## src/rtl/handshake_pkg.sv

```systemverilog
// Shared constants and payload type for the registered valid/ready slice.
package handshake_pkg;

    localparam int DATA_WIDTH_DEFAULT = 8;

    typedef logic [DATA_WIDTH_DEFAULT-1:0] payload_t;

endpackage

```

## src/rtl/hs_slot.sv

```systemverilog
// One storage slot of the slice: a valid flag plus its payload register.
module hs_slot
    import handshake_pkg::*;
#(
    parameter int WIDTH = DATA_WIDTH_DEFAULT
) (
    input  logic             clk,
    input  logic             reset_n,
    input  logic             load,
    input  logic             clear,
    input  logic [WIDTH-1:0] load_data,
    output logic             valid,
    output logic [WIDTH-1:0] data
);

    // Load wins over clear; the payload only changes on a load and otherwise holds.
    always_ff @(posedge clk or negedge reset_n) begin
        if (!reset_n) begin
            valid <= 1'b0;
            data  <= '0;
        end else if (load) begin
            valid <= 1'b1;
            data  <= load_data;
        end else if (clear) begin
            valid <= 1'b0;
        end
    end

endmodule

```

## src/rtl/handshake_type3.sv

```systemverilog
// Fully registered valid/ready skid buffer: main slot drives the outputs,
// skid slot catches the one item accepted while downstream ready propagates back.
module handshake_type3
    import handshake_pkg::*;
#(
    parameter int DATA_WIDTH = DATA_WIDTH_DEFAULT
) (
    input  logic                  clk,
    input  logic                  reset_n,
    input  logic                  valid_pre_i,
    input  logic [DATA_WIDTH-1:0] data_i,
    output logic                  ready_pre_o,
    output logic                  valid_post_o,
    output logic [DATA_WIDTH-1:0] data_o,
    input  logic                  ready_post_i
);

    logic                  main_valid;
    logic [DATA_WIDTH-1:0] main_data;
    logic                  skid_valid;
    logic [DATA_WIDTH-1:0] skid_data;

    logic                  in_xfer;
    logic                  out_xfer;
    logic                  main_take;
    logic                  main_load;
    logic                  main_clear;
    logic [DATA_WIDTH-1:0] main_next;
    logic                  skid_load;
    logic                  skid_clear;

    assign in_xfer  = valid_pre_i && !skid_valid;
    assign out_xfer = main_valid && ready_post_i;

    // Main refills whenever it is empty or draining; the skid item always goes first.
    always_comb begin
        main_take  = !main_valid || out_xfer;
        main_load  = main_take && (skid_valid || in_xfer);
        main_clear = main_take && !skid_valid && !in_xfer;
        main_next  = skid_valid ? skid_data : data_i;
        skid_load  = in_xfer && main_valid && !out_xfer;
        skid_clear = main_take && skid_valid;
    end

    hs_slot #(
        .WIDTH (DATA_WIDTH)
    ) u_main (
        .clk       (clk),
        .reset_n   (reset_n),
        .load      (main_load),
        .clear     (main_clear),
        .load_data (main_next),
        .valid     (main_valid),
        .data      (main_data)
    );

    hs_slot #(
        .WIDTH (DATA_WIDTH)
    ) u_skid (
        .clk       (clk),
        .reset_n   (reset_n),
        .load      (skid_load),
        .clear     (skid_clear),
        .load_data (data_i),
        .valid     (skid_valid),
        .data      (skid_data)
    );

    assign valid_post_o = main_valid;
    assign data_o       = main_data;
    assign ready_pre_o  = !skid_valid;

endmodule

```

## config.mk

```make
export PLATFORM = asap7
export DESIGN_NAME = handshake_type3
export DESIGN_NICKNAME = d
export VERILOG_FILES = /design/src/rtl/handshake_pkg.sv /design/src/rtl/hs_slot.sv /design/src/rtl/handshake_type3.sv
export SDC_FILE = /design/constraint.sdc
export NUM_CORES = 1
export LEC_CHECK = 0
export ABC_CLOCK_PERIOD_IN_PS = 400
export BUFFER_PORTS_ARGS = -buffer_cell BUFx2_ASAP7_75t_R
export CORE_UTILIZATION = 54
export CORNER = WC
export DETAILED_ROUTE_END_ITERATION = 10
export PLACE_DENSITY = 0.79
export SYNTH_ARGS = -nofsm -noshare
export SYNTH_HDL_FRONTEND = slang
export SYNTH_HIERARCHICAL = 1
export SYNTH_MINIMUM_KEEP_SIZE = 0
export SYNTH_SLANG_ARGS = --single-unit
```

## constraint.sdc

```tcl
# times in ps, capacitances in fF
create_clock -name clk -period 400 [get_ports clk]
set_input_delay 20 -clock clk [delete_from_list [all_inputs] [get_ports clk]]
set_output_delay 20 -clock clk [all_outputs]
set_load 1 [all_outputs]
```

==> results of run 1 <==
sequential cells by signal, indices dropped and copies added (netlist names):
name,count
u_main/data,8
u_main/valid,1
u_skid/data,8
u_skid/valid,1
cell families (layout without fill, tap and decap cells):
group | Yosys count | after routing | share of synthesized area
AOI/OAI and AO/OA | 29 | 29 | 0.190
buffers and inverters | 29 | 58 | 0.156
and+or+nand+nor | 25 | 25 | 0.205
DFF | 18 | 18 | 0.443
other | 2 | 18 | 0.00568
report_power, final:
part | switching, mW | leakage, nW | internal, mW
logic | 0.0507 | 157 | 0.0623
clock network | 0.0126 | 6.13 | 0.0126
registers | 0.00658 | 41.6 | 0.0689
total | 0.0699 | 205 | 0.144
synth_stat cells (all sizes together):
cell type,instances,share of area
AND4,1,0.0076
DFFASRHQN,18,0.44
BUF,5,0.078
TIEHI,2,0.0057
OA211,1,0.0076
INV,24,0.079
AOI22,1,0.0095
OA21,1,0.0066
OAI21,2,0.015
AO21,24,0.15
AND2,24,0.20
cell usage in the layout, fill, tap and decap left out, drive strengths merged:
cell type  instances
BUF               34
DFFASRHQN         18
OAI21              2
AOI22              1
TIEHI             18
AO21              24
AND2              24
OA211              1
OA21               1
INV               24
AND4               1
worst min-delay path by stage:
stage                          from                    endpoint  slack [ps]  cells past startpoint
after floorplan             reset_n  u_main/data[0]$_DFFE_PN0P_          -8                      0
after global placement      reset_n  u_skid/data[7]$_DFFE_PN0P_          43                      1
after detailed placement    reset_n  u_skid/data[7]$_DFFE_PN0P_          44                      1
after CTS                 data_i[6]  u_skid/data[6]$_DFFE_PN0P_           2                      3
after global routing      data_i[1]  u_skid/data[1]$_DFFE_PN0P_         0.2                      3
final                       reset_n  u_main/data[2]$_DFFE_PN0P_           5                      3
final cells by class:
cell class	count	area, um^2
inverters	24	1.21
fillers	148	8.56
tie cells	18	0.787
repair buffers	30	2.19
well taps	38	1.11
clock buffers	4	0.394
flip-flops and latches	18	6.82
multi-input cells	54	6.08
per-stage QoR:
stage          area, um^2  utilization  setup WS [ps]
2_1_floorplan        16.1            -           51.2
3_3_place_gp         17.6        0.649           42.8
3_5_place_dp         17.6        0.649           33.8
4_1_cts              18.2        0.671           28.1
5_1_grt              18.6        0.685           13.3
6_report             18.6        0.685           28.6
routing by layer:
metal | global-route usage | share of wire
M2 | 0.121 | 0.36
M3 | 0.125 | 0.49
M4 | 0.0177 | 0.072
M5 | 0.0305 | 0.072
M6 | 0 | 0
M7 | 0 | 0
worst register-to-register path, stage delays in order, from the launching register on:
cell and delay (ps):
DFFASRHQNx1_ASAP7_75t_R 107, INVx1_ASAP7_75t_R 53, INVx8_ASAP7_75t_R 26, AOI22x1_ASAP7_75t_R 83
INVx3_ASAP7_75t_R 52, AO21x2_ASAP7_75t_R 48
timing repair:
item	in CTS	in global routing
hold buffers	3	5
endpoints found under the setup margin	0	0
endpoints found under the hold margin	20	5
==> results.yml, run 1 <==
cts:
  cts_tree: "done"
  cts-root-buf: "BUFx2_ASAP7_75t_R"
  clk-insertion-delay-late_ps: 66
  number_of_cts_inserted_buffers: 3
  clock_sink_count: 18
  cts.repair_timing.setup_buffer_count: 0
  cts_resized: 0
  clockBufferDepth: 2
  cts-htree-levels: 1
  cts.clk_slew.worst_paths_ps: 48
timing:
  number_of_max_slew_violations_in_the_final_report: 0
  report.final.setup_viol: 0
  fin_crit_ps: 371
  timing.fmax_mhz: 2690
  rsz0062_at_grt: "false"
  timing.setup.tns_ps: 0
  whs_ps: 4.72
  timing_hold_violations_final: 0
  fin_crit_sh: 0.929
  skew_ps: 5.43
  slew_headroom: 0.500
  tightestPinTransition_ps: 160
final_layout:
  design.final.nets: 161
  area_growth_syn_to_layout_pct: 20.7
  drive_above_1_share: 0.541
  antenna_cells_inserted: 0
  layout.cells.non_filler: 186
job:
  timing.max_cap.violations: 0
floorplanning:
  core_region_area_um2: 27.1
  pin_count: 22
  die-area_um2: 53.9
  vertical_extent_of_the_die_um: 7.34
  chipWidth_um: 7.34
  floorplan.rows: 19
  initial_utilization: 0.567
global_routing:
  via_count_of_the_first_global_routing_pass: 1001
  grt_pass1_wl_um: 399
  maximum_number_of_pins_on_one_net_before_global_route_repair: 19
  grt_overflow: 0
  groute.usage.overall: 0.0601
worst_setup_path:
  critPathLaunch: "u_skid/valid$_DFFE_PN0P_"
  timing.setup.critical_path_class: "flip-flop to flip-flop"
  path_depth: 5
  worst_path_cell_trace: "INVx1 > INVx8 > AOI22x1 > INVx3 > AO21x2"
  critPathMaxFanout: 12
  timing.critical_path.to: "u_main/data[2]$_DFFE_PN0P_"
  worst_reg2reg_setup_slack_ps: 29
  crit_path_top_delay_cell: "DFFASRHQNx1_ASAP7_75t_R"
  worst_path_largest_cell_delay_ps: 107
  critical_path_buf_inv_count: 3
  crit_required_ps: 464
  startpoint_type: "flip-flop"
  rr_startpoint: "u_skid/valid$_DFFE_PN0P_"
  critPathCaptureType: "flip-flop"
  timing.critical_path.max_delay_family: "compound AO/OA/AOI/OAI gates"
  critPathArrivalTime_ps: 435
  r2r_end: "u_main/data[2]$_DFFE_PN0P_"
  ff2ff_path_depth: 5
logic_synthesis:
  sequential_share_of_the_synthesized_area: 0.443
  synth_area_per_cell_um2: 0.149
  synthesis.instances: 103
  total_standard_cell_area_after_synthesis_um2: 15.4
  synth.distinct_cells: 16
  ys_ff_latch: 18
  yosysWarningCount: 34
route:
  routed_wl_um: 236
  routed-wl-m4_um: 17
  drt-initial-drc-count: 14
  detailed_route_vias_per_instance: 5.11
  vias: 951
  m3_length_um: 116
  route.antenna.remaining_nets: 0
  wl_m2_um: 86
  post-route-drc-count: 0
  wl_per_cell_um: 1.27
  dr.pass1.iters: 3
placed_design:
  gp_congestion: 0.482
  hpwlAfterDp_um: 188
  numPortBuffers: 21
  placed_insts: 174
min_path:
  hold_path_class: "input pin to async pin"
pwr:
  power-per-cell-area_nw_per_um2: 11500
  post-layout-total-power_uw: 214
  cell_leakage_power_nw: 205
  vdd_drop_max_mv: 6.02
outcome:
  outcome: "complete, no violations"
Power figures use the tool's default switching activity.
==> inputs of run 2 (changes only) <==
- BUFFER_PORTS_ARGS: -buffer_cell BUFx2_ASAP7_75t_R -> not set
- DONT_BUFFER_PORTS: not set -> 1
- PLACE_DENSITY: 0.79 -> 0.72
==> results.yml, run 2 (synthesis gave the netlist of run 1 again) <==
outcome:
  outcome: "complete, no violations"
global_routing:
  grt_overflow: 0
  grt_pass1_wl_um: 371
  maximum_number_of_pins_on_one_net_before_global_route_repair: 19
  via_count_of_the_first_global_routing_pass: 866
  groute.usage.overall: 0.0565
timing:
  tightestPinTransition_ps: 156
  skew_ps: 5.20
  fin_crit_ps: 369
  timing.fmax_mhz: 2710
  fin_crit_sh: 0.923
  timing.setup.tns_ps: 0
  rsz0062_at_grt: "false"
  number_of_max_slew_violations_in_the_final_report: 0
  timing_hold_violations_final: 0
  slew_headroom: 0.513
  report.final.setup_viol: 0
route:
  routed_wl_um: 231
  top_layer_used: "M5"
  m3_length_um: 108
  post-route-drc-count: 0
  routed-wl-m4_um: 19
  wl_m2_um: 89
  vias: 887
  detailed_route_vias_per_instance: 4.93
  route.antenna.remaining_nets: 0
  drt-initial-drc-count: 4
  wl_per_cell_um: 1.28
  dr.pass1.iters: 4
cts:
  cts_tree: "done"
  cts_resized: 0
  clock_sink_count: 18
  clockBufferDepth: 2
  number_of_cts_inserted_buffers: 3
  clk-insertion-delay-late_ps: 66
  cts-htree-levels: 1
  cts.clk_slew.worst_paths_ps: 48
  cts-root-buf: "BUFx2_ASAP7_75t_R"
pwr:
  p_sw_frac: 0.327
  cell_leakage_power_nw: 198
  post-layout-total-power_uw: 204
  seqPwrFrac: 0.370
  vdd_drop_max_mv: 5.98
  power-per-cell-area_nw_per_um2: 11200
  p_comb_frac: 0.506
  internal_power_uw: 137
  pwr-share-clk: 0.124
  switchingPower_uw: 66.5
worst_setup_path:
  crit_path_top_delay_cell: "DFFASRHQNx1_ASAP7_75t_R"
  critPathLaunch: "u_skid/valid$_DFFE_PN0P_"
  critPathArrivalTime_ps: 433
  critPathCaptureType: "flip-flop"
  crit_required_ps: 464
  critPathMaxFanout: 12
  rr_startpoint: "u_skid/valid$_DFFE_PN0P_"
  worst_path_cell_trace: "INVx1 > INVx8 > AOI22x1 > INVx3 > AO21x2"
  worst_path_largest_cell_delay_ps: 107
  startpoint_type: "flip-flop"
  timing.setup.critical_path_class: "flip-flop to flip-flop"
floorplanning:
  core_region_area_um2: 27.1
  initial_utilization: 0.567
  pin_count: 22
  floorplan.rows: 19
  chipWidth_um: 7.34
  vertical_extent_of_the_die_um: 7.34
  die-area_um2: 53.9
final_layout:
  layout.cells.non_filler: 180
  area_growth_syn_to_layout_pct: 17.9
  final_core_utilization: 0.669
  antenna_cells_inserted: 0
  reg_top3: "u_main/data (8), u_skid/data (8)"
  most-common-layout-cells: "BUFx2_ASAP7_75t_R, INVx1_ASAP7_75t_R, DFFASRHQNx1_ASAP7_75t_R, TIEHIx1_ASAP7_75t_R"
  drive_above_1_share: 0.521
  design.final.nets: 155
  final_common_cell: "BUFx2_ASAP7_75t_R"
  filler_cell_count: 178
job:
  timing.max_cap.violations: 0
placed_design:
  numPortBuffers: 0
  hpwlAfterDp_um: 177
  gp_congestion: 0.478
  placed_insts: 153
min_path:
  hold_path_class: "input pin to async pin"
-- run 2: changes by cell type in the layout (fill, tap and decap cells not counted) --
cell,before,now
BUFx2_ASAP7_75t_R,33,27
-- run 2: metrics by stage --
| step | area [um^2] | hold slack [ps] | setup slack [ps] |
|---|---|---|---|
| after floorplan | 16.1 | -8.25 | 51.2 |
| after global placement | 16.1 | -7.70 | 42.2 |
| after detailed placement | 16.1 | -7.84 | 34.0 |
| after CTS | 17.6 | 0.142 | 27.6 |
| after global routing | 18.2 | 1.63 | 14.6 |
| final | 18.2 | 4.04 | 30.7 |
-- run 2: timing repair --
action / 4_1_cts / 5_1_grt
endpoints found under the hold margin: 28 / 8
hold buffers: 15 / 8
setup buffers: 0 / 0
-- run 2: routing by layer --
| metal | vias up | GRT usage |
|---|---|---|
| M3 | 31 | 0.111 |
| M5 | 0 | 0.0239 |
| M6 | 0 | 0 |
| M7 | - | 0 |
| M2 | 471 | 0.118 |
| M4 | 15 | 0.0258 |
| M1 | 370 | - |
-- run 2: critical path, delay by kind of cell, from the launching register on --
| family | cells | cell delay [ps] |
|---|---|---|
| compound gates | 2 | 129 |
| buf+inv | 3 | 128 |
| flops | 1 | 107 |
-- run 2: final cells by class --
class	instances	area, um^2	share of cell area
flip-flops and latches	18	6.82	0.376
multi-input cells	54	6.08	0.335
repair buffers	24	1.75	0.0964
inverters	24	1.21	0.0667
well taps	38	1.11	0.0610
tie cells	18	0.787	0.0434
clock buffers	4	0.394	0.0217
-- run 2: path summary, 6_finish.rpt --
path | end | slack, ps | depth (start not counted)
worst max-delay path | u_main/data[5]$_DFFE_PN0P_ | 31 | 5
worst min-delay path | u_main/data[2]$_DFFE_PN0P_ | 4 | 3
worst max register to register | u_main/data[5]$_DFFE_PN0P_ | 31 | 5
worst min register to register | u_main/valid$_DFFE_PN0P_ | 82 | 1
max in group asynchronous | u_skid/valid$_DFFE_PN0P_ | 362 | 3
min in group clk | u_main/data[6]$_DFFE_PN0P_ | 6 | 3
-- run 2: power groups by stage --
stage / clock network [mW] / registers, mW / logic, mW
after floorplan: 0 / 0.0760 / 0.109
after global placement: 0 / 0.0765 / 0.0979
after detailed placement: 0 / 0.0769 / 0.0987
after CTS: 0.0256 / 0.0755 / 0.103
after global routing: 0.0266 / 0.0763 / 0.109
final: 0.0253 / 0.0753 / 0.103
==> inputs of run 3 (changes only) <==
- ABC_AREA: not set -> 1
==> results.yml, run 3 <==
outcome:
  outcome: "complete, no violations"
logic_synthesis:
  post_synth_main_area_contributors: "DFFASRHQNx1_ASAP7_75t_R, OAI21x1_ASAP7_75t_R, NAND2x1_ASAP7_75t_R, BUFx12f_ASAP7_75t_R, INVx1_ASAP7_75t_R"
  synthMostInstantiatedCell: "INVx1_ASAP7_75t_R"
  synthFlopType: "DFFASRHQNx1_ASAP7_75t_R"
  synth_commonest_cells: "INVx1_ASAP7_75t_R, OAI21x1_ASAP7_75t_R, NAND2x1_ASAP7_75t_R"
  yosysWarningCount: 34
  synthesis.instances: 117
  postSynth.asyncResetShare: 1.00
  sequential_share_of_the_synthesized_area: 0.424
  synth.distinct_cells: 9
  synth_top_area_frac: 0.424
  synth_area_per_cell_um2: 0.137
  total_standard_cell_area_after_synthesis_um2: 16.1
  yosys.area.top_type: "DFFASRHQNx1_ASAP7_75t_R"
  ys_ff_latch: 18
pwr:
  cell_leakage_power_nw: 163
  p_comb_frac: 0.498
  power-per-cell-area_nw_per_um2: 10900
  seqPwrFrac: 0.415
  pwr-share-clk: 0.087
  internal_power_uw: 119
  switchingPower_uw: 89.0
  vdd_drop_max_mv: 6.97
  p_sw_frac: 0.428
global_routing:
  groute.layer.m2.usage: 0.124
  maximum_number_of_pins_on_one_net_before_global_route_repair: 19
  groute.usage.overall: 0.0536
  grt_pass1_wl_um: 401
  via_count_of_the_first_global_routing_pass: 934
  grt_overflow: 0
  m3_usage: 0.101
  most_heavily_used_metal_layer_in_global_routing: "M2"
  gr-usage-m4: 0.0167
final_layout:
  reg_top3: "u_main/data (8), u_skid/data (8)"
  final_core_utilization: 0.689
  final_common_cell: "BUFx2_ASAP7_75t_R"
  antenna_cells_inserted: 0
  design.final.nets: 178
  area_growth_syn_to_layout_pct: 18.8
  drive_above_1_share: 0.262
  most-common-layout-cells: "BUFx2_ASAP7_75t_R, INVx1_ASAP7_75t_R, OAI21x1_ASAP7_75t_R, NAND2x1_ASAP7_75t_R"
min_path:
  hold_end: "u_main/data[3]$_DFFE_PN0P_"
  worst_hold_startpoint: "data_i[3]"
  min_path_cells: 5
  hold_path_class: "input pin to flip-flop"
worst_setup_path:
  ff2ff_path_depth: 8
  startpoint_type: "flip-flop"
  critPathArrivalTime_ps: 418
  crit_required_ps: 440
  worst_reg2reg_setup_slack_ps: 23
  timing.setup.critical_path_class: "flip-flop to flip-flop"
  worst_path_largest_cell_delay_ps: 108
  critPathMaxFanout: 17
  timing.critical_path.max_delay_family: "buffers and inverters"
  critPathCaptureType: "flip-flop"
  r2r_end: "u_skid/data[0]$_DFFE_PN0P_"
  rr_startpoint: "u_main/valid$_DFFE_PN0P_"
  critical_path_buf_inv_count: 4
  worst_path_cell_trace: "INVx1 > NAND2x1 > NOR2x1 > BUFx3 > NAND2x1 > BUFx2 > OAI21x1 > BUFx2"
  crit_path_top_delay_cell: "DFFASRHQNx1_ASAP7_75t_R"
timing:
  number_of_max_slew_violations_in_the_final_report: 0
  timing.fmax_mhz: 2650
  slew_headroom: 0.626
  timing.setup.tns_ps: 0
  rsz0062_at_grt: "false"
  fin_crit_ps: 377
  fin_crit_sh: 0.943
  tightestPinTransition_ps: 120
  skew_ps: 6.84
  report.final.setup_viol: 0
  timing_hold_violations_final: 0
floorplanning:
  floorplan.rows: 19
  initial_utilization: 0.581
  vertical_extent_of_the_die_um: 7.46
  chipWidth_um: 7.46
  core_region_area_um2: 27.7
  die-area_um2: 55.6
  pin_count: 22
route:
  detailed_route_vias_per_instance: 4.80
  wl_per_cell_um: 1.15
  vias: 969
  routed_wl_um: 232
  dr.pass1.iters: 2
  drt-initial-drc-count: 9
  post-route-drc-count: 0
  route.antenna.remaining_nets: 0
placed_design:
  gp_congestion: 0.482
  hpwlAfterDp_um: 168
  numPortBuffers: 0
cts:
  cts-htree-levels: 1
  clockBufferDepth: 2
  clock_sink_count: 18
  cts_tree: "done"
  number_of_cts_inserted_buffers: 3
  cts-root-buf: "BUFx2_ASAP7_75t_R"
  clk-insertion-delay-late_ps: 65
  cts.repair_timing.setup_buffer_count: 0
  cts.clk_slew.worst_paths_ps: 48
job:
  timing.max_cap.violations: 0
## run 3: cell count changes in the layout (fill, tap and decap cells not counted), moves of 2 or more
cell / before / now
INVx3_ASAP7_75t_R: 2 / 0
AND2x4_ASAP7_75t_R: 16 / 0
NAND2x1_ASAP7_75t_R: 0 / 23
NAND2x2_ASAP7_75t_R: 0 / 4
NOR2x1_ASAP7_75t_R: 0 / 6
OAI21x1_ASAP7_75t_R: 2 / 26
AO21x2_ASAP7_75t_R: 16 / 0
INVx1_ASAP7_75t_R: 21 / 30
AND2x2_ASAP7_75t_R: 8 / 0
BUFx3_ASAP7_75t_R: 0 / 2
AO21x1_ASAP7_75t_R: 8 / 0
BUFx2_ASAP7_75t_R: 27 / 34
## run 3: how the worst max path moves through the flow
stage / start / to / slack, ps / depth (start not counted)
after global routing: u_skid/valid$_DFFE_PN0P_ / u_skid/data[3]$_DFFE_PN0P_ / 8 / 9
after global placement: u_main/valid$_DFFE_PN0P_ / u_main/data[0]$_DFFE_PN0P_ / 61 / 7
after CTS: u_skid/valid$_DFFE_PN0P_ / u_skid/data[3]$_DFFE_PN0P_ / 12 / 9
after detailed placement: u_main/valid$_DFFE_PN0P_ / u_main/data[7]$_DFFE_PN0P_ / 51 / 7
after floorplan: u_skid/valid$_DFFE_PN0P_ / u_skid/data[0]$_DFFE_PN0P_ / 65 / 8
final: u_main/valid$_DFFE_PN0P_ / u_skid/data[0]$_DFFE_PN0P_ / 23 / 8
## run 3: tightest hold or removal path, cell delays in order
cell and delay (ps):
BUFx2_ASAP7_75t_R 26, INVx1_ASAP7_75t_R 14, OAI21x1_ASAP7_75t_R 14, NAND2x1_ASAP7_75t_R 15, OAI21x1_ASAP7_75t_R 11
## run 3: per-stage QoR
stage | setup slack, ps | cells | power (mW) | hold WS, ps | instance area, um^2
after floorplan | 64.7 | 133 | 0.187 | -8.25 | 16.8
after global placement | 60.5 | 168 | 0.173 | -7.68 | 16.6
after detailed placement | 51.3 | 168 | 0.175 | -7.77 | 16.6
after CTS | 12.4 | 202 | 0.208 | 2.89 | 19.1
after global routing | 8.05 | 202 | 0.217 | 5.15 | 19.1
final | 22.8 | 202 | 0.208 | 3.75 | 19.1
## run 3: cell families (layout without fill, tap and decap cells)
logic type	count (synthesis)	after routing	share of synthesized area
other cells	2	18	0.00544
compound gates	26	26	0.189
flops	18	18	0.424
simple gates	33	33	0.194
buf+inv	38	69	0.188
## run 3: area by class of cell
| cell class | instances | area [um^2] |
|---|---|---|
| fill | 166 | 8.60 |
| sequential | 18 | 6.82 |
| multi-input combinational | 59 | 6.15 |
| timing repair buffer | 34 | 2.55 |
| inverter | 32 | 1.46 |
| tap | 38 | 1.11 |
| tie | 18 | 0.787 |
| clock buffer | 3 | 0.219 |
## run 3: power by group through the flow
stage / logic, mW / registers [mW] / clock network (mW)
finish: 0.104 / 0.0863 / 0.0182
global route: 0.110 / 0.0877 / 0.0194
CTS: 0.104 / 0.0862 / 0.0184
detailed placement: 0.0870 / 0.0876 / 0
global placement: 0.0858 / 0.0870 / 0
floorplan: 0.101 / 0.0854 / 0
## run 3: timing repair
item	CTS	global route
hold buffers	31	0
endpoints found under the setup margin	0	4
hold endpoints to repair	36	0
resized for setup	0	1
## run 3: routing by layer
metal / vias to the layer above / routed length [um]
M1: 413 / -
M2: 515 / 99
M3: 30 / 109
M4: 11 / 12
M5: 0 / 12
M6: 0 / 0
M7: - / 0
